===== src/rtl/decoder_pkg.sv =====
// Shared types and helpers for the scan decoder.
// Holds the FSM state enum, mode encodings and the one-hot helper.
package decoder_pkg;

   typedef enum logic [1:0] {
      ST_IDLE,
      ST_DIRECT,
      ST_SCAN
   } state_t;

   localparam logic MODE_DIRECT = 1'b0;
   localparam logic MODE_SCAN   = 1'b1;

   localparam int MAX_SEL_W = 8;
   localparam int MAX_OUT_W = 2 ** MAX_SEL_W;

   function automatic logic [MAX_OUT_W-1:0] onehot(
      input logic [MAX_SEL_W-1:0] i_idx
   );
      logic [MAX_OUT_W-1:0] v;
      v        = '0;
      v[i_idx] = 1'b1;
      return v;
   endfunction

endpackage


===== src/rtl/scan_decoder_onehot_decode.sv =====
// Combinational index to one-hot decoder.
// Ports: i_idx (line index), o_onehot (2**SEL_W one-hot lines).
module onehot_decode
   import decoder_pkg::*;
#(
   parameter int unsigned SEL_W = 4
) (
   input  logic [SEL_W-1:0]      i_idx,
   output logic [2**SEL_W-1:0]   o_onehot
);

   localparam int OUT_W = 2 ** SEL_W;

   logic [MAX_OUT_W-1:0] w_full;

   assign w_full   = onehot(MAX_SEL_W'(i_idx));
   assign o_onehot = w_full[OUT_W-1:0];

   // Upper lines of the shared helper are never used at this width.
   generate
      if (OUT_W < MAX_OUT_W) begin : g_unused
         logic w_unused;
         assign w_unused = ^w_full[MAX_OUT_W-1:OUT_W];
      end
   endgenerate

endmodule


===== src/rtl/scan_decoder.sv =====
// Registered N-to-2^N decoder with DIRECT (handshaked select) and SCAN modes.
// Ports: clk, rst_n, en, mode, sel_valid/sel/sel_ready, out, idx, wrap.
module scan_decoder
   import decoder_pkg::*;
#(
   parameter int unsigned SEL_W      = 4,
   parameter int unsigned DWELL      = 4,
   parameter bit          ACTIVE_LOW = 1'b0
) (
   input  logic                clk,
   input  logic                rst_n,
   input  logic                en,
   input  logic                mode,
   input  logic                sel_valid,
   input  logic [SEL_W-1:0]    sel,
   output logic                sel_ready,
   output logic [2**SEL_W-1:0] out,
   output logic [SEL_W-1:0]    idx,
   output logic                wrap
);

   localparam int OUT_W = 2 ** SEL_W;
   localparam int CNT_W = (DWELL > 1) ? $clog2(DWELL) : 1;

   localparam logic [CNT_W-1:0] CNT_LAST = CNT_W'(DWELL - 1);
   localparam logic [SEL_W-1:0] IDX_LAST = '1;
   localparam logic [OUT_W-1:0] INACTIVE = {OUT_W{ACTIVE_LOW}};

   state_t           r_state;
   state_t           w_state_nx;
   logic [SEL_W-1:0] r_idx;
   logic [SEL_W-1:0] w_idx_nx;
   logic [CNT_W-1:0] r_cnt;
   logic [CNT_W-1:0] w_cnt_nx;
   logic             r_wrap;
   logic             w_wrap_nx;
   logic [OUT_W-1:0] r_out;
   logic [OUT_W-1:0] w_onehot;
   logic [OUT_W-1:0] w_out_nx;
   logic             w_last;
   logic             w_ready;
   logic             w_accept;

   assign w_last = (r_cnt == CNT_LAST);

   // Ready is withheld on a mode-change cycle so an accept is never dropped.
   always_comb begin
      w_ready = 1'b0;
      if (en) begin
         unique case (r_state)
            ST_DIRECT: w_ready = (mode == MODE_DIRECT);
            ST_SCAN:   w_ready = (mode == MODE_SCAN) & w_last;
            default:   w_ready = 1'b0;
         endcase
      end
   end

   assign w_accept = sel_valid & w_ready;

   always_comb begin
      w_state_nx = r_state;
      w_idx_nx   = r_idx;
      w_cnt_nx   = r_cnt;
      w_wrap_nx  = 1'b0;
      if (!en) begin
         w_state_nx = ST_IDLE;
         w_cnt_nx   = '0;
      end else begin
         unique case (r_state)
            ST_IDLE: begin
               w_state_nx = (mode == MODE_SCAN) ? ST_SCAN : ST_DIRECT;
               w_cnt_nx   = '0;
            end
            ST_DIRECT: begin
               if (mode == MODE_SCAN) begin
                  w_state_nx = ST_SCAN;
                  w_cnt_nx   = '0;
               end else if (w_accept) begin
                  w_idx_nx = sel;
               end
            end
            ST_SCAN: begin
               if (mode == MODE_DIRECT) begin
                  w_state_nx = ST_DIRECT;
                  w_cnt_nx   = '0;
               end else if (w_last) begin
                  w_cnt_nx = '0;
                  if (w_accept) begin
                     w_idx_nx = sel;
                  end else begin
                     w_idx_nx  = r_idx + SEL_W'(1);
                     w_wrap_nx = (r_idx == IDX_LAST);
                  end
               end else begin
                  w_cnt_nx = r_cnt + CNT_W'(1);
               end
            end
            default: begin
               w_state_nx = ST_IDLE;
               w_cnt_nx   = '0;
            end
         endcase
      end
   end

   onehot_decode #(
      .SEL_W (SEL_W)
   ) u_dec (
      .i_idx    (w_idx_nx),
      .o_onehot (w_onehot)
   );

   // XOR with INACTIVE turns one-hot into one-cold when ACTIVE_LOW.
   assign w_out_nx = (w_state_nx == ST_IDLE) ? INACTIVE
                                             : (w_onehot ^ INACTIVE);

   always_ff @(posedge clk or negedge rst_n) begin
      if (!rst_n) begin
         r_state <= ST_IDLE;
         r_idx   <= '0;
         r_cnt   <= '0;
         r_wrap  <= 1'b0;
         r_out   <= INACTIVE;
      end else begin
         r_state <= w_state_nx;
         r_idx   <= w_idx_nx;
         r_cnt   <= w_cnt_nx;
         r_wrap  <= w_wrap_nx;
         r_out   <= w_out_nx;
      end
   end

   assign sel_ready = w_ready;
   assign out       = r_out;
   assign idx       = r_idx;
   assign wrap      = r_wrap;

endmodule

===== config.mk =====
export PLATFORM = ihp-sg13g2
export DESIGN_NAME = scan_decoder
export DESIGN_NICKNAME = d
export VERILOG_FILES = /design/src/rtl/decoder_pkg.sv /design/src/rtl/scan_decoder_onehot_decode.sv /design/src/rtl/scan_decoder.sv
export SDC_FILE = /design/constraint.sdc
export NUM_CORES = 1
export LEC_CHECK = 0
export BUFFER_PORTS_ARGS = -buffer_cell sg13g2_buf_4
export CAP_MARGIN = 15
export CELL_PAD_IN_SITES_DETAIL_PLACEMENT = 1
export CELL_PAD_IN_SITES_GLOBAL_PLACEMENT = 1
export CORE_UTILIZATION = 43
export DETAILED_ROUTE_END_ITERATION = 8
export GPL_ROUTABILITY_DRIVEN = 0
export PLACE_DENSITY = 0.86
export SLEW_MARGIN = 40
export SYNTH_ARGS = -nofsm -noshare
export SYNTH_HDL_FRONTEND = slang
export SYNTH_HIERARCHICAL = 1
export SYNTH_SLANG_ARGS = --single-unit

===== constraint.sdc =====
create_clock -name clk -period 2.2 [get_ports clk]
set_clock_uncertainty 0.2 [all_clocks]
set_input_delay 0.44 -clock clk [delete_from_list [all_inputs] [get_ports clk]]
set_output_delay 0.44 -clock clk [all_outputs]
set_load 0.03 [all_outputs]

===== ihp-sg13g2_excerpts/config.mk =====
# From ihp-sg13g2/config.mk (excerpt)
# A value set with ?= is a default, which the design's own settings replace.
export DONT_USE_CELLS += \
sg13g2_lgcp_1 \
sg13g2_sighold \
sg13g2_slgcp_1 \
sg13g2_dfrbp_2
export IO_PLACER_V ?= Metal2
export IO_PLACER_H ?= Metal3
export CORE_MARGIN ?= 17.5
export PLACE_DENSITY ?= 0.65
export MIN_ROUTING_LAYER    ?= Metal2
export MAX_ROUTING_LAYER    ?= Metal5

===== ihp-sg13g2_excerpts/tech.lef =====
# From ihp-sg13g2/lef/sg13g2_tech.lef (excerpt)
LAYER Metal2
  TYPE ROUTING ;
  DIRECTION VERTICAL ;
  PITCH 0.48 ;
  WIDTH 0.20 ;
END Metal2
LAYER Metal3
  TYPE ROUTING ;
  DIRECTION HORIZONTAL ;
  PITCH 0.42 ;
  WIDTH 0.20 ;
END Metal3
LAYER Metal4
  TYPE ROUTING ;
  DIRECTION VERTICAL ;
  PITCH 0.48 ;
  WIDTH 0.20 ;
END Metal4
LAYER Metal5
  TYPE ROUTING ;
  DIRECTION HORIZONTAL ;
  PITCH 0.42 ;
  WIDTH 0.20 ;
END Metal5
# From ihp-sg13g2/lef/sg13g2_stdcell.lef (excerpt)
SITE CoreSite
  CLASS CORE ;
  SIZE 0.48 BY 3.78 ;
END CoreSite

===== ihp-sg13g2_excerpts/setRC.tcl =====
# From ihp-sg13g2/setRC.tcl (excerpt)
# kohm/um and pF/um, for estimates until the routed wires are extracted.
set_layer_rc -layer Metal2 -resistance 2.53519E-03 -capacitance 1.69121E-04
set_layer_rc -layer Metal3 -resistance 1.54329E-03 -capacitance 1.82832E-04
set_layer_rc -layer Metal4 -resistance 6.31424E-04 -capacitance 1.66454E-04
set_layer_rc -layer Metal5 -resistance 6.84051E-04 -capacitance 8.57431E-05
set_wire_rc -signal -resistance 2.07259E-03 -capacitance 1.73072E-04
set_wire_rc -clock -resistance 2.48603E-03 -capacitance 1.44812E-04

===== ihp-sg13g2_excerpts/cells.lib =====
/* Parts of the Liberty data used for synthesis and timing (excerpt, values as in the source). It
   holds, for a selection of cell families, the type with the most total area after synthesis of the
   first run. Some cells of the worst setup path after synthesis of the first run are included. Some
   of that path's arcs have their delay table, in full. Further tables are examples, with their
   first few index points only. Everything else is left out. */
/* ihp-sg13g2/lib/sg13g2_stdcell_typ_1p20V_25C.lib */
library (sg13g2_stdcell_typ_1p20V_25C) {
  delay_model : table_lookup;
  capacitive_load_unit (1,pf);
  leakage_power_unit : "1pW";
  time_unit : "1ns";
  voltage_unit : "1V";
  nom_temperature : 25;
  nom_voltage : 1.2;
  operating_conditions (sg13g2_stdcell_typ_1p20V_25C) {
    process : 1;
    temperature : 25;
    voltage : 1.2;
  }
  power_lut_template (POWER_7x7ds1) {
    variable_1 : input_transition_time;
    variable_2 : total_output_net_capacitance;
  }
  lu_table_template (TIMING_DELAY_7x7ds1) {
    variable_1 : input_net_transition;
    variable_2 : total_output_net_capacitance;
  }
  power_lut_template (passive_POWER_7x1ds1) {
    variable_1 : input_transition_time;
  }
  cell (sg13g2_and2_1) {
    area : 9.072;
    cell_leakage_power : 137.61;
    pin (X) {
      direction : "output";
      function : "(A*B)";
      timing () {
        related_pin : "A";
        timing_sense : positive_unate;
        timing_type : combinational;
        cell_rise (TIMING_DELAY_7x7ds1) {
          index_1 ("0.0186, 0.0966, 0.174, 0.3294, 0.6408, 1.263, 2.5074");
          index_2 ("0.001, 0.0234, 0.039, 0.0648, 0.108, 0.18, 0.3");
          values ( \
            "0.0662975, 0.135082, 0.178785, 0.250414, 0.370133, 0.569514, 0.901405", \
            "0.0984872, 0.168245, 0.211872, 0.283658, 0.403311, 0.603293, 0.934841", \
            "0.119611, 0.190195, 0.234048, 0.305842, 0.425474, 0.624939, 0.957404", \
            "0.149466, 0.222967, 0.266575, 0.337999, 0.457728, 0.657588, 0.989787", \
            "0.189275, 0.270038, 0.31354, 0.384691, 0.503639, 0.703789, 1.03538", \
            "0.24278, 0.336912, 0.380839, 0.4522, 0.570777, 0.769751, 1.10164", \
            "0.314294, 0.430414, 0.478318, 0.550556, 0.670703, 0.870141, 1.2022" \
          );
        }
      }
      internal_power () {
        related_pin : "B";
        rise_power (POWER_7x7ds1) {
          index_1 ("0.0186, 0.0966, 0.174");
          index_2 ("0.001, 0.0234, 0.039");
          values ( \
            "0.00794628, 0.00835555, 0.00835794", \
            "0.00769558, 0.00806195, 0.00815991", \
            "0.00764991, 0.00795531, 0.00799066" \
          );
        }
      }
    }
    pin (A) {
      direction : "input";
      capacitance : 0.00254256;
      rise_capacitance : 0.00254437;
      fall_capacitance : 0.00254074;
    }
    pin (B) {
      direction : "input";
      capacitance : 0.00253612;
      rise_capacitance : 0.0025895;
      fall_capacitance : 0.00248274;
    }
  }
  cell (sg13g2_dfrbpq_1) {
    area : 48.9888;
    cell_leakage_power : 510.516;
    pin (Q) {
      direction : "output";
      function : "IQ";
    }
    pin (CLK) {
      direction : "input";
      capacitance : 0.00276968;
      rise_capacitance : 0.00296935;
      fall_capacitance : 0.00253673;
      internal_power () {
        rise_power (passive_POWER_7x1ds1) {
          index_1 ("0.0186, 0.0966");
          values ( \
            "0.0110468, 0.0106605" \
          );
        }
      }
    }
    pin (D) {
      direction : "input";
      capacitance : 0.00141962;
      rise_capacitance : 0.00140953;
      fall_capacitance : 0.00142972;
    }
    pin (RESET_B) {
      direction : "input";
      capacitance : 0.00508666;
      rise_capacitance : 0.00509659;
      fall_capacitance : 0.00507838;
    }
    ff (IQ,IQN) {
      clear : "RESET_B'";
      clocked_on : "CLK";
      next_state : "D";
    }
  }
  cell (sg13g2_nand2_1) {
    area : 7.2576;
    pin (Y) {
      direction : "output";
      function : "!(A*B)";
      timing () {
        related_pin : "B";
        timing_sense : negative_unate;
        timing_type : combinational;
        cell_fall (TIMING_DELAY_7x7ds1) {
          index_1 ("0.0186, 0.0966, 0.174, 0.3294, 0.6408, 1.263, 2.5074");
          index_2 ("0.001, 0.0234, 0.039, 0.0648, 0.108, 0.18, 0.3");
          values ( \
            "0.0350609, 0.128175, 0.191859, 0.297118, 0.473446, 0.766725, 1.25585", \
            "0.0596944, 0.16506, 0.229528, 0.335047, 0.5114, 0.805367, 1.2942", \
            "0.0739712, 0.196359, 0.264002, 0.370969, 0.547623, 0.84148, 1.33094", \
            "0.0923331, 0.247586, 0.323694, 0.43819, 0.618674, 0.913244, 1.40263", \
            "0.116725, 0.327295, 0.421046, 0.55329, 0.750662, 1.05624, 1.54838", \
            "0.151386, 0.445147, 0.56843, 0.735453, 0.970356, 1.31214, 1.83084", \
            "0.202186, 0.606791, 0.781096, 1.00635, 1.30755, 1.72415, 2.31785" \
          );
        }
      }
    }
    pin (A) {
      direction : "input";
      capacitance : 0.00288593;
      rise_capacitance : 0.00292764;
      fall_capacitance : 0.00284422;
    }
    pin (B) {
      direction : "input";
      capacitance : 0.00297812;
      rise_capacitance : 0.00309603;
      fall_capacitance : 0.0028602;
    }
  }
  cell (sg13g2_nor2_1) {
    area : 7.2576;
    cell_leakage_power : 82.9235;
    pin (Y) {
      direction : "output";
      function : "!(A+B)";
    }
    pin (A) {
      direction : "input";
      capacitance : 0.00304068;
      rise_capacitance : 0.00301218;
      fall_capacitance : 0.00306918;
    }
    pin (B) {
      direction : "input";
      capacitance : 0.00291906;
      rise_capacitance : 0.00299277;
      fall_capacitance : 0.00284534;
    }
  }
}

**Word level (Yosys, flattened, before mapping)**

Index checks and enable logic that the tools add are counted.
Widths: inputs -> output; s select.

- Add/sub/neg operators: 2
- $lt $le $gt $ge: 2
- Mux-type cells: 27
- Bitwise operators: 3
- Eq/ne operators: 5
- Reduce and logical (&&, ||, !) cells: 3

Operator list:

| kind | number |
|---|---|
| $mux 4 | 6 |
| $mux 16 | 1 |
| $mux 2 | 8 |
| $lt 4x9->1 const B | 1 |
| $pmux 4 s2 | 1 |
| $mux 1 | 7 |
| $pmux 2 s3 | 1 |
| $add 4x1->4 const B | 1 |
| $demux 1 s4 | 1 |
| $eq 2x2->1 const B | 2 |
| $eq 4x4->1 const B | 1 |
| $ge 4x1->1 const B | 1 |
| $logic_not 2->1 | 2 |
| $pmux 2 s2 | 1 |
| $ne 3x3->1 const B | 1 |
| $add 2x1->2 const B | 1 |
| $and 1x1->1 | 2 |
| $eq 2x1->1 const B | 1 |
| $pmux 1 s2 | 1 |
| $logic_and 1x1->1 | 1 |
| $not 1->1 | 1 |

- Output and inout port bits: 22
- Word-level logic and storage cells: 47
- Flip-flop bits (word level): 25
- Input bits: 9

**Depth between registers and ports, before layout**

Gate-level depths: netlist of the first run.

- Depth in word-level cells: 15
- Depth in mapped cells: 9
- Gate-level depth less buffers: 8

**Cells and area by module**

The synthesis of the first run kept the hierarchy.

By module, submodules not included:

| module | seq. area each (um2) | instances | area each (um2) | cells an instance |
|---|---|---|---|---|
| scan_decoder | 1224.7 | 1 | 2097.3 | 112 |
| onehot_decode | 0.0 | 1 | 239.5 | 22 |

**Worst setup path before layout of the first run**

No wires, ideal clock.

- Kind: input -> register
- Start: in sel_valid
- End: reg r_out[2] (netlist: out[2])
- Setup slack: 249 ps
- Data required time: 1883 ps
- Path buffers: 1
- Arrival time: 1635 ps
- Setup time: 117 ps
- Stages on the path: 9
- Cells stage by stage: buf_2 nand2_1 nor3_1 mux2_1 a22oi_1 o21ai_1 nand2b_2 nor3_2 and2_1

- Cells in the longest elaborated chain, start to end: 11
- Elaborated cells on any way between the ends: 14
- Those cells by class: order compare: 2; mux: 10; bitwise: 1; reduce/logical: 1

Ends and longest elaborated chain:

| what | RTL line | source |
|---|---|---|
| start, declared | scan_decoder.sv:14 | `input logic sel_valid,` |
| $and 1x1->1 (*) | scan_decoder.sv:58 | `assign w_accept = sel_valid & w_ready;` |
| $mux 4 | scan_decoder.sv:88 | `if (w_accept) begin` |
| $mux 4 | scan_decoder.sv:86 | `end else if (w_last) begin` |
| $mux 4 | scan_decoder.sv:83 | `if (mode == MODE_DIRECT) begin` |
| $pmux 4 s2 (*) | scan_decoder.sv:69 | `unique case (r_state)` |
| $mux 4 (*) | scan_decoder.sv:65 | `if (!en) begin` |
| via w_idx_nx[0] | scan_decoder.sv:32 | `logic [SEL_W-1:0] w_idx_nx;` |
| $lt 4x9->1 (implied by the code) or $ge 4x1->1 (tied branches) | decoder_pkg.sv:22 | `v[i_idx] = 1'b1;` |
| $logic_and 1x1->1 (implied by the code) | decoder_pkg.sv:22 |  |
| $mux 1 (implied by the code) | decoder_pkg.sv:22 |  |
| $demux 1 s4 (*) | decoder_pkg.sv:22 |  |
| via w_onehot[2] | scan_decoder.sv:38 | `logic [OUT_W-1:0] w_onehot;` |
| $mux 16 (*) | scan_decoder.sv:114 | `assign w_out_nx = (w_state_nx == ST_IDLE) ? INACTIVE` |
| via w_out_nx[2] | scan_decoder.sv:39 | `logic [OUT_W-1:0] w_out_nx;` |
| end signal, assigned | scan_decoder.sv:129 | `r_out <= w_out_nx;` |
| end, declared | scan_decoder.sv:37 | `logic [OUT_W-1:0] r_out;` |

Mark *: on every way through the listed nets, which the timed path passes. The rest lies on a longest branch.
A chain may end at the register's enable or synchronous reset.

**Final worst setup path of the first run**

- Start: in sel_valid
- End: reg r_out[6] (netlist: out[6])

Same word-level chain as after synthesis.

**The excerpt's cells in the synthesized netlist of the first run**

Cells by type:

| cell | number | area of all instances (um2) |
|---|---|---|
| dfrbpq_1 | 25 | 1224.7 |
| and2_1 | 21 | 190.5 |
| nor2_1 | 14 | 101.6 |
| nand2_1 | 6 | 43.5 |
| types not in the excerpt (26) | 68 | 776.4 |
| total | 134 | 2336.8 |

**Slew, load and delay along the worst setup path after synthesis of the first run**

No wires, ideal clock.

- Kind: input -> register
- Input arrival: 0.4400 ns

Arc by arc:

| cell | timing arc | edge in and out | input transition (ns) | fanout | load capacitance (pF) | cell delay (ns) |
|---|---|---|---|---|---|---|
| buf_2 | A -> X | rise -> rise | 0.0000 | 9 | 0.0274 | 0.0874 |
| nand2_1 | B -> Y | rise -> fall | 0.0659 | 5 | 0.0145 | 0.1105 |
| nor3_1 | C -> Y | fall -> rise | 0.0952 | 2 | 0.0102 | 0.1638 |
| mux2_1 | S -> X | rise -> fall | 0.1717 | 1 | 0.0030 | 0.1986 |
| a22oi_1 | A2 -> Y | fall -> rise | 0.0395 | 1 | 0.0033 | 0.0830 |
| o21ai_1 | B1 -> Y | rise -> fall | 0.0824 | 8 | 0.0321 | 0.1942 |
| nand2b_2 | A_N -> Y | fall -> fall | 0.2021 | 4 | 0.0146 | 0.1870 |
| nor3_2 | C -> Y | fall -> rise | 0.1056 | 1 | 0.0025 | 0.0784 |
| and2_1 | A -> X | rise -> rise | 0.0774 | 1 | 0.0014 | 0.0918 |

- Arrival time: 1.6347 ns
- Data required time: 1.8834 ns
- Setup slack: 0.2487 ns

==> implementation parameters, run 1 <==
Parameter                              Value

Timing
  Unrepaired setup endpoints after global routing ... false
  Post-route minimum period ... about 2000 ps
  Sum Neg Setup Slack ... 0 ps
  Max-fanout violation count ... 0
  # setup viols final ... 0
  Fraction of the cycle the final worst path needs ... 89.68%
  Slew Limit Fails ... 0
  Relative slew margins ... a little under nine tenths
  Slew @ Worst Pin ... 364.0 ps
  Hold violation count in the final report ... 0
  Max Clk Rate ... 506.9 MHz

Floorplanning
  DIE HEIGHT ... 108.7 µm
  Initial Util ... roughly 44%
  Core region area ... 5274 µm²
  Die area ... about 12000 µm²
  Total number of tap cells ... 0
  Die outline width ... 108.7 µm
  Std cell rows ... 19
  Boundary pin count ... 31

Place
  Placed instance count ... 172
  HPWL after DPL ... ~3800 µm
  Total of buffers placed on input and output ports ... 30

Setup path
  Kind of start point of the critical path ... input port
  R2R Path Start ... r_state[1]
  Capturing point of the worst reg2reg path ... out[3]
  Kind of capture point of the worst setup path ... flop
  Category of the most critical setup path ... input port to flop
  Critical Path Fanout Max ... 8
  Setup slack of the worst register-to-register path ... between 200 and 300 ps
  Required time at the endpoint of the critical path ... roughly 2100 ps
  Number of cells on the worst reg-to-reg path ... 9
  Critical path data arrival time ... about 1900 ps

Routing
  DR pass1 iterations ... 4
  Routed via count ... approximately 1100
  Routed length per placed instance ... approximately 26 µm
  Iteration-0 DRC Markers ... between 80 and 90
  Final Routed Wirelength ... between 4000 and 5000 µm
  Detailed-route DRC error count ... 0
  Number of antenna-violating nets in the routed design ... 0
  Via density per instance ... 6.017

Run status
  Outcome ... complete, no violations

Yosys
  Post-Syn Area per Cell ... 17.44 µm²
  Number of library cell types mapped by synthesis ... 30
  Warnings from Yosys ... 4
  Synthesized flop and latch total ... 25
  Post-synthesis net count ... between 100 and 150
  Summed instance area of the synthesized netlist ... approximately 2300 µm²
  Share of synthesized area occupied by flip-flops and latches ... 52.41%
  Gate count after technology mapping ... 134

Hold path
  Hold path endpoint ... wrap
  Worst hold path stage count ... 2
  Path category of the worst min-delay check ... flop to flop
  Origin of the worst min-delay path ... idx[3]

Clocking
  Number of clock sinks ... 25
  Largest buffer count on any clock path ... 2
  Clock Latency Late Sink ... about 200 ps
  Post-CTS setup buffers ... 0
  Total of hold buffers inserted after clock tree synthesis ... 0
  Post-CTS resize count ... 0
  Total number of H-tree levels ... 2
  Root buf cell ... sg13g2_buf_4
  Worst-path clk slew ... roughly 50 ps
  Total CTS buffers ... 5
  Clock tree from TritonCTS ... done

GRT
  Via count of the first global-routing pass ... ~1100
  Global-route wire length before repair ... roughly 7600 µm
  Initial antenna violation count ... 0
  Pin count of the biggest net entering global routing ... 9
  Total congestion overflow after global routing ... 0
  Overall Global Routing Usage ... under 10%

Finish
  Final-layout fill cell count ... between 300 and 400
  Diodes inserted ... 0
  Layout Area Growth over Synthesis ... 23.45%
  Final Net Count ... 188
  Share of final-layout standard cells stronger than drive strength 1 ... between 20% and 30%
  Number of standard cells in the layout, taps in and fillers out ... 180

Job
  Maximum capacitance violations ... 0

Power
  VDD IR max ... approximately 2.8 mV
  Final Total Pwr ... 1.005 mW
  Power Density ... 348.5 nW/µm²
  Total leakage power ... about 150 nW
==> worst max-delay path, cell delays in order <==
cell and delay (ps):
sg13g2_buf_4 70, sg13g2_buf_1 150, sg13g2_nand4_1 310, sg13g2_a21oi_1 140
sg13g2_nor3_1 60, sg13g2_o21ai_1 210, sg13g2_buf_1 180, sg13g2_nand2b_2 100
sg13g2_nor2_1 90, sg13g2_and2_1 100
==> placed cells by master, fill, tap and decap left out, types with 3 or more instances in the layout <==
master           instances
sg13g2_nand2_1           6
sg13g2_a22oi_1           4
sg13g2_a21o_1            3
sg13g2_and3_1            4
sg13g2_nand4_1           3
sg13g2_buf_4            35
sg13g2_dfrbpq_1         25
sg13g2_nand3_1           5
sg13g2_a21oi_1           4
sg13g2_o21ai_1           8
sg13g2_nand2b_2          4
sg13g2_and2_1           21
sg13g2_nor2_1           14
sg13g2_buf_1            13
sg13g2_nor3_2            4
sg13g2_inv_1             6
sg13g2_nor3_1            6
==> cell families (layout without fill, tap and decap cells) <==
| kind of cell | Yosys count | count (layout) | share of synthesized area [%] |
|---|---|---|---|
| muxes | 3 | 3 | 2.407 |
| and+or+nand+nor | 76 | 76 | 31.45 |
| DFF | 25 | 25 | 52.41 |
| xor gates and xnor gates | 1 | 1 | 0.6212 |
| AOI/OAI and AO/OA | 21 | 21 | 9.389 |
| buffers and inverters | 8 | 54 | 3.727 |
==> per-stage QoR <==
stage                     area [µm²]  hold slack (ps)  utilization, %  worst slack (ps)
after global routing            2885            169.4           54.70             67.87
after floorplan                 2337            124.0               -             248.7
after global placement          2796            126.2           53.01             210.3
final                           2885            148.6           54.70             227.1
after CTS                       2885            147.2           54.70             257.0
after detailed placement        2796            124.0           53.01             71.71
==> sequential cells by signal (all words and copies together), names as in the netlist <==
register,count
out,16
idx,4
r_cnt,2
r_state,2
wrap,1
==> final cells by class <==
type | instances | area [µm²] | area share, %
Clock buffer | 5 | 72.58 | 2.516
Inverter | 3 | 16.33 | 0.5660
Multi-Input combinational cell | 101 | 1025 | 35.53
Clock inverter | 3 | 16.33 | 0.5660
Timing Repair Buffer | 43 | 529.8 | 18.36
Sequential cell | 25 | 1225 | 42.45
==> how the worst max path moves through the flow <==
stage | start | to | slack [ps]
6_report | sel_valid | out[6] | 230
5_1_grt | sel_valid | out[6] | 70
4_1_cts | sel_valid | out[6] | 260
3_5_place_dp | sel_valid | out[4] | 70
3_3_place_gp | mode | out[12] | 210
2_1_floorplan | sel_valid | out[2] | 250
==> routing by layer <==
| layer | global-route usage [%] | share of wire (%) | wire, µm |
|---|---|---|---|
| Metal5 | 0 | 0 | 0 |
| Metal4 | 0 | 3.9 | 183 |
| Metal3 | 7.428 | 36 | 1703 |
| Metal2 | 17.42 | 60 | 2782 |
==> cells in the mapped netlist (all sizes together) <==
library cell,instances,area share [%]
nand3,5,1.9
a21o,3,1.6
inv,3,0.70
and3,4,2.2
xor2,1,0.62
nor3,10,5.1
dfrbpq,25,52
nor2,14,4.3
and2,22,8.6
nand4,3,1.4
o21ai,8,3.1
nand2,8,2.8
buf,5,3.0
nand2b,6,3.3
a221oi,1,0.62
or2,1,0.39
nor2b,2,0.93
a22oi,4,1.9
a21oi,5,2.2
mux2,3,2.4
nor4,1,0.47
==> where the power goes <==
part / total, mW / switching (mW) / internal (mW)
sequential: 0.663 / 0.0186 / 0.645
clock: 0.184 / 0.0956 / 0.0880
combinational: 0.158 / 0.0875 / 0.0707
Power figures use the tool's default switching activity.
==> run 2, diff against run 1 <==
- CORE_UTILIZATION: 43 -> 42
- PLACE_DENSITY: 0.86 -> 0.85
- SYNTH_HIERARCHICAL: 1 -> unset
==> run 2 against run 1 <==
Against the previous run: via count is 3.2% higher; sequential share of layout area is 0.79 points higher; combinational power is 84% higher; cell count is 2.8% higher; sequential cell count stayed put; sequential power is 5.6% higher; routed wire length is 0.17% lower; synthesized cell count is 6.7% higher; clock power hardly changed; fmax is 10% higher; non-clock buffer count is 1 lower; largest power group unchanged.
==> implementation parameters, run 2 <==
Parameter                              Value

Routing
  Detailed-routing wirelength on Metal2 ... 2699 µm (-3.0%)
  WL Metal4 ... 113 µm (-38%)
  Number of antenna-violating nets in the routed design ... 0 (unchanged)
  Iteration-0 DRC Markers ... 137 (+59%)
  Via density per instance ... 6.043 (+0.44%)
  DR pass1 iterations ... 4 (unchanged)
  Routed length per placed instance ... 25.19 µm (-2.9%)
  Final Routed Wirelength ... 4661 µm (-0.17%)
  Detailed-route DRC error count ... 0 (unchanged)
  Metal3 Wirelength ... 1847 µm (+8.5%)
  Routed via count ... 1118 (+3.2%)

Timing
  Max Clk Rate ... 558.7 MHz (+10%)
  Unrepaired setup endpoints after global routing ... false
  # setup viols final ... 0 (unchanged)
  Max-fanout violation count ... 0 (unchanged)
  Fraction of the cycle the final worst path needs ... 81.36% (-8.3 points)
  Hold violation count in the final report ... 0 (unchanged)
  Post-route minimum period ... 1790 ps (-183.0 ps)
  Final worst slack ... 410.1 ps (+183.0 ps)
  Relative slew margins ... 85.82% (+0.33 points)
  Slew @ Worst Pin ... 355.6 ps (-8.384 ps)
  Slew Limit Fails ... 0 (unchanged)
  Sum Neg Setup Slack ... 0 ps (unchanged)

Yosys
  Synth area leaders ... sg13g2_dfrbpq_1, sg13g2_nor2_1, sg13g2_and2_1, sg13g2_nand3_1, sg13g2_o21ai_1
  Post-Syn Area per Cell ... 16.30 µm² (-6.5%)
  Gate count after technology mapping ... 143 (+6.7%)
  Portion of synthesized cell area occupied by the leading cell type ... 52.53% (+0.12 points)
  Synthesized flop and latch total ... 25 (unchanged)
  Library cell with the highest instance count after synthesis ... sg13g2_dfrbpq_1
  Number of library cell types mapped by synthesis ... 25 (-17%)
  Dominant synthesized flop cell ... sg13g2_dfrbpq_1
  Warnings from Yosys ... 1 (-3)
  Post-synthesis net count ... 152 (+6.3%)
  Share of synthesized area occupied by flip-flops and latches ... 52.53% (+0.12 points)
  Most used standard cells in the synthesized netlist ... sg13g2_dfrbpq_1, sg13g2_nor2_1, sg13g2_and2_1, sg13g2_nand3_1
  Synth area leader ... sg13g2_dfrbpq_1
  Summed instance area of the synthesized netlist ... 2332 µm² (-0.23%)

Floorplanning
  Std cell rows ... 19 (unchanged)
  Die outline width ... 109.5 µm (+0.72%)
  DIE HEIGHT ... 109.5 µm (+0.72%)
  Boundary pin count ... 31 (unchanged)
  Total number of tap cells ... 0 (unchanged)
  Core region area ... 5309 µm² (+0.65%)
  Initial Util ... 43.92% (-0.39 points)
  Die area ... 11990 µm² (+1.4%)

Finish
  Layout Area Growth over Synthesis ... 21.48%
  Flip-flop count of the largest register after layout ... 16 (unchanged)
  Share of final-layout standard cells stronger than drive strength 1 ... 20.00% (-7.2 points)
  Final Net Count ... 193 (+2.7%)
  Commonest cells after routing, fill and taps aside ... sg13g2_buf_4, sg13g2_dfrbpq_1, sg13g2_nor2_1
  Final-layout fill cell count ... 374 (+0.54%)
  Most common cell after layout, fill and taps aside ... sg13g2_buf_4
  Diodes inserted ... 0 (unchanged)

Setup path
  Critical path data arrival time ... 1660 ps (-200 ps)
  Most numerous cell on the critical path ... sg13g2_nand3_1
  Critical Path Fanout Max ... 8 (unchanged)
  Number of cells on the worst reg-to-reg path ... 8 (-1)
  Kind of capture point of the worst setup path ... flop
  Highest cell delay on the worst timing path ... 330 ps (+20 ps)
  Kind of start point of the critical path ... input port
  Capturing point of the worst reg2reg path ... out[10]
  Required time at the endpoint of the critical path ... 2070 ps (about the same)
  Cells along the critical path ... buf_4, nand3_1, o21ai_1, nand3_1, a221oi_1, buf_1, nand2b_1, nor2_1
  Category of the most critical setup path ... input port to flop
  Setup slack of the worst register-to-register path ... 490 ps (+230 ps)
  R2R Path Start ... idx[1]
  Slowest stage cell on the critical path ... sg13g2_a221oi_1

Place
  Worst setup slack after placement ... 241.2 ps (+169.5 ps)
  Total of buffers placed on input and output ports ... 30 (unchanged)
  HPWL after DPL ... 3705 µm (-2.2%)

Clocking
  Total of hold buffers inserted after clock tree synthesis ... 0 (unchanged)
  Number of clock sinks ... 25 (unchanged)
  Largest buffer count on any clock path ... 2 (unchanged)
  Post-CTS resize count ... 0 (unchanged)
  Clock tree from TritonCTS ... done
  Root buf cell ... sg13g2_buf_4
  Total CTS buffers ... 5 (unchanged)
  Total number of H-tree levels ... 2 (unchanged)
  Worst-path clk slew ... 50 ps (about the same)
  Clock Latency Late Sink ... 190 ps (about the same)
  Post-CTS setup buffers ... 0 (unchanged)

Run status
  Outcome ... complete, no violations

Hold path
  Path category of the worst min-delay check ... flop to flop
  Hold path endpoint ... wrap
  Origin of the worst min-delay path ... idx[3]
  Worst hold path stage count ... 2 (unchanged)

Power
  Final Total Pwr ... 1.176 mW (+17%)
  Total leakage power ... 149.8 nW (+2.4%)
  Power Density ... 415.3 nW/µm² (+19%)
  VDD IR max ... 1.867 mV (-32%)

GRT
  Overall Global Routing Usage ... 5.621% (-0.24 points)
  Global-route wire length before repair ... 7380 µm (-2.7%)
  Initial antenna violation count ... 0 (unchanged)
  Pin count of the biggest net entering global routing ... 9 (unchanged)
  Total congestion overflow after global routing ... 0 (unchanged)
  Via count of the first global-routing pass ... 1110 (-2.5%)

Job
  Maximum capacitance violations ... 0 (unchanged)
-- run 2: cell count changes after synthesis, moves of 4 or more --
| cell | previous run | this run |
|---|---|---|
| sg13g2_a21oi_1 | 4 | 8 |
| sg13g2_and2_1 | 21 | 11 |
| sg13g2_nand2_1 | 6 | 10 |
| sg13g2_nand2b_2 | 4 | 0 |
| sg13g2_nand3_1 | 5 | 11 |
| sg13g2_nor2b_1 | 1 | 8 |
| sg13g2_nor3_2 | 4 | 0 |
-- run 2: cell type report --
| type | count | area [µm²] | area share (%) |
|---|---|---|---|
| clock inverter | 3 | 16.33 | 0.5766 |
| inverter | 6 | 32.66 | 1.153 |
| timing repair buffer | 42 | 522.5 | 18.45 |
| clock buffer | 5 | 72.58 | 2.562 |
| sequential | 25 | 1225 | 43.24 |
| multi-input combinational | 104 | 963.4 | 34.02 |
-- run 2: metal layers --
layer | track usage, % | share of wire [%] | vias to the layer above
Metal1 | - | - | 590
Metal2 | 15.86 | 58 | 502
Metal3 | 7.754 | 40 | 26
Metal4 | 0 | 2.4 | 0
Metal5 | 0 | 0 | -
-- run 2: critical path: cells and delay by family --
kind,cells,cell delay [ps]
and+or+nand+nor,4,450
buffers and inverters,2,260
AOI/OAI and AO/OA,2,490
-- run 2: worst max-delay path by stage --
stage	start	to	slack, ps	depth (start not counted)
CTS	mode	out[10]	440	8
global placement	en	out[1]	320	9
global route	mode	out[10]	250	8
detailed placement	mode	out[2]	240	8
floorplan	mode	out[9]	630	7
finish	mode	out[10]	410	8
-- run 2: cells by family after synthesis --
family,share of synthesized area [%]
flops,52.53
mux,0.7783
simple gates,27.01
xor+xnor,0.6226
compound gates,12.91
buf+inv,6.148
-- run 2: report_power, final --
group	switching [mW]	internal, mW
Clock	0.0964	0.0881
Combinational	0.169	0.122
Sequential	0.0244	0.676
-- run 2: through the flow --
stage	cells	util (%)	cell area, µm²	hold slack (ps)
floorplan	143	-	2332	126.1
global route	185	53.35	2832	193.5
finish	185	53.35	2832	157.0
CTS	185	53.35	2832	160.6
global placement	177	51.67	2743	147.2
detailed placement	177	51.67	2743	145.2
==> run 3, diff against run 2 <==
- CORE_UTILIZATION: 42 -> 38
- PLACE_DENSITY: 0.85 -> 0.81
- clock period: 2.2 -> 1.6 ns (I/O delays scaled with it)
==> run 3 against run 2 <==
Against the previous run: cell count grew 17%; total power is 43% higher; core utilization fell by 0.39 points; routed wire length rose by 17%; die area grew 7.1%; critical endpoint is now out[7]; largest power group unchanged.
==> implementation parameters, run 3 (synthesis results as in run 2) <==
Parameter                              Value

Run status
  Outcome ... complete, no violations

Routing
  DR pass1 iterations ... 4 (unchanged)
  Routed via count ... 1274 (+14%)
  Routed length per placed instance ... 25.34 µm (+0.59%)
  Number of antenna-violating nets in the routed design ... 0 (unchanged)
  Iteration-0 DRC Markers ... 139 (+1.5%)
  Detailed-route DRC error count ... 0 (unchanged)
  Metal3 Wirelength ... 2008 µm (+8.7%)
  WL Metal4 ... 278 µm (+150%)
  Top Layer Used ... Metal4
  Detailed-routing wirelength on Metal2 ... 3187 µm (+18%)
  Final Routed Wirelength ... 5474 µm (+17%)
  Via density per instance ... 5.898 (-2.4%)

Clocking
  Number of clock sinks ... 25 (unchanged)
  Total number of H-tree levels ... 2 (unchanged)
  Largest buffer count on any clock path ... 2 (unchanged)
  Worst-path clk slew ... 50 ps (about the same)
  Clock Latency Late Sink ... 190 ps (about the same)
  Root buf cell ... sg13g2_buf_4
  Total CTS buffers ... 5 (unchanged)
  Clock tree from TritonCTS ... done

Setup path
  Highest cell delay on the worst timing path ... 240 ps (-90 ps)
  Worst setup path endpoint ... out[7]
  CP bufs+invs ... 2 (unchanged)
  Category of the most critical setup path ... flop to flop
  Critical path data arrival time ... 1470 ps (-190 ps)
  Cells along the critical path ... nor2b_2, buf_1, nand2_1, nor3_1, a221oi_1, buf_2, nor2b_1, and2_1
  Critical Path Fanout Max ... 8 (unchanged)
  R2R Path Start ... r_state[1]
  Stages on the worst setup path ... 8 (unchanged)
  Kind of start point of the critical path ... flop
  Slowest stage cell on the critical path ... sg13g2_dfrbpq_1
  Required time at the endpoint of the critical path ... 1480 ps (-590 ps)
  Setup slack of the worst register-to-register path ... 7 ps (-480 ps)
  Gate family responsible for the most delay along the worst path ... simple AND/OR/NAND/NOR gates
  Capturing point of the worst reg2reg path ... out[7]
  Number of cells on the worst reg-to-reg path ... 8 (unchanged)
  Kind of capture point of the worst setup path ... flop
  Timing startpoint of the critical path ... r_state[1]

Finish
  Post-route standard cell area excluding fillers ... 3114 µm² (+9.9%)
  Flip-flop count of the largest register after layout ... 16 (unchanged)
  Final Net Count ... 224 (+16%)
  Most common cell after layout, fill and taps aside ... sg13g2_buf_4
  Layout Area Growth over Synthesis ... 33.54%
  Commonest cells after routing, fill and taps aside ... sg13g2_buf_4, sg13g2_buf_1, sg13g2_dfrbpq_1
  Number of standard cells in the layout, taps in and fillers out ... 216 (+17%)
  Share of final-layout standard cells stronger than drive strength 1 ... 25.46% (+5.5 points)
  Diodes inserted ... 0 (unchanged)
  Final-layout fill cell count ... 419 (+12%)

Timing
  Unrepaired setup endpoints after global routing ... true
  # setup viols final ... 0 (unchanged)
  Sum Neg Setup Slack ... 0 ps (unchanged)
  Slew Limit Fails ... 0 (unchanged)
  Slew @ Worst Pin ... 223.3 ps (-132.3 ps)
  Fraction of the cycle the final worst path needs ... between 90 and 100%
  Relative slew margins ... 91.09% (+5.3 points)
  Hold violation count in the final report ... 0 (unchanged)
  Max Clk Rate ... about 630 MHz
  Max-fanout violation count ... 0 (unchanged)
  Post-route minimum period ... between 1500 and 2000 ps

GRT
  Global-route wire length before repair ... 8287 µm (+12%)
  Overall Global Routing Usage ... 5.915% (+0.29 points)
  Via count of the first global-routing pass ... 1312 (+18%)
  Total congestion overflow after global routing ... 0 (unchanged)
  Initial antenna violation count ... 0 (unchanged)
  Pin count of the biggest net entering global routing ... 9 (unchanged)

Floorplanning
  Die area ... 12840 µm² (+7.1%)
  Core region area ... 5879 µm² (+11%)
  Initial Util ... 39.66% (-4.3 points)
  Boundary pin count ... 31 (unchanged)
  DIE HEIGHT ... 113.3 µm (+3.5%)
  Total number of tap cells ... 0 (unchanged)
  Die outline width ... 113.3 µm (+3.5%)
  Std cell rows ... 20 (+1)

Place
  HPWL after DPL ... 4319 µm (+17%)
  Area after detailed placement ... 2905 µm² (+5.9%)
  Total of buffers placed on input and output ports ... 30 (unchanged)
  Placed instance count ... 197 (+11%)

Power
  Comb pwr share ... 27.7% (+2.9 points)
  Share of total power in sequential cells ... 57.4% (-2.2 points)
  Internal portion of total power ... 1.256 mW (+42%)
  Sw frac ... 25.19% (+0.56 points)
  Power Density ... 539.2 nW/µm² (+30%)
  Total leakage power ... 166.3 nW (+11%)
  Fraction of power consumed by the clock network ... 14.9% (-0.8 points)
  Net Sw Power ... 422.9 µW (+46%)
  VDD IR max ... 4.020 mV (+120%)

Hold path
  Path category of the worst min-delay check ... input port to async pin

Job
  Maximum capacitance violations ... 0 (unchanged)
run 3: cell types whose count changed in the layout (fill, tap and decap cells not counted), moves of 2 or more:
| cell | previous run | this run |
|---|---|---|
| sg13g2_buf_1 | 12 | 34 |
| sg13g2_nor2b_2 | 2 | 4 |
| sg13g2_nor2_1 | 17 | 15 |
| sg13g2_buf_2 | 0 | 8 |
| sg13g2_nor2b_1 | 8 | 6 |
| sg13g2_dfrbpq_2 | 0 | 2 |
| sg13g2_dfrbpq_1 | 25 | 23 |
| sg13g2_nor2_2 | 0 | 2 |
run 3: through the flow:
step           utilization, %  setup slack, ps  power, mW  hold slack [ps]
5_1_grt                 52.96           -106.7      1.767            124.3
2_1_floorplan               -            116.2      1.228            126.1
6_report                52.96            6.745      1.679            140.6
3_5_place_dp            49.41           -126.6      1.405            166.0
4_1_cts                 50.93            27.71      1.657            130.6
3_3_place_gp            49.41           -40.73      1.391            149.7
run 3: routing by layer:
layer | vias up | global-route usage [%]
Metal4 | 0 | 0
Metal1 | 649 | -
Metal3 | 44 | 8.426
Metal2 | 581 | 16.20
Metal5 | - | 0
run 3: how the worst min path moves through the flow:
stage / start / cells past startpoint / to
2_1_floorplan: r_cnt[1] / 2 / r_cnt[1]
3_3_place_gp: idx[3] / 2 / wrap
3_5_place_dp: idx[3] / 2 / wrap
4_1_cts: rst_n / 1 / out[11]
5_1_grt: rst_n / 1 / out[11]
6_report: rst_n / 1 / out[11]
run 3: cell type report:
class | instances | area, µm² | area share (%)
multi-input combinational | 104 | 994.3 | 31.93
inverter | 6 | 32.66 | 1.049
clock inverter | 3 | 16.33 | 0.5245
timing repair buffer | 73 | 769.3 | 24.71
sequential | 25 | 1228 | 39.45
clock buffer | 5 | 72.58 | 2.331
run 3: worst register-to-register path, stage by stage (launching register included):
cell	delay [ps]
sg13g2_dfrbpq_1	240
sg13g2_nor2b_2	150
sg13g2_buf_1	130
sg13g2_nand2_1	120
sg13g2_nor3_1	160
sg13g2_a221oi_1	120
sg13g2_buf_2	140
sg13g2_nor2b_1	100
sg13g2_and2_1	110
run 3: power by group through the flow:
stage	sequential [mW]	combinational (mW)	clock [mW]
after floorplan	1.03	0.200	0
after global placement	0.975	0.416	0
after detailed placement	0.975	0.429	0
after CTS	0.964	0.432	0.262
after global routing	0.970	0.511	0.286
final	0.964	0.465	0.250
run 3: timing repair:
item                                    in CTS  in global routing
setup buffers                                0                 11
endpoints found under the setup margin       0                 17
gates resized for setup                      0                 11
hold buffers                                 0                  0
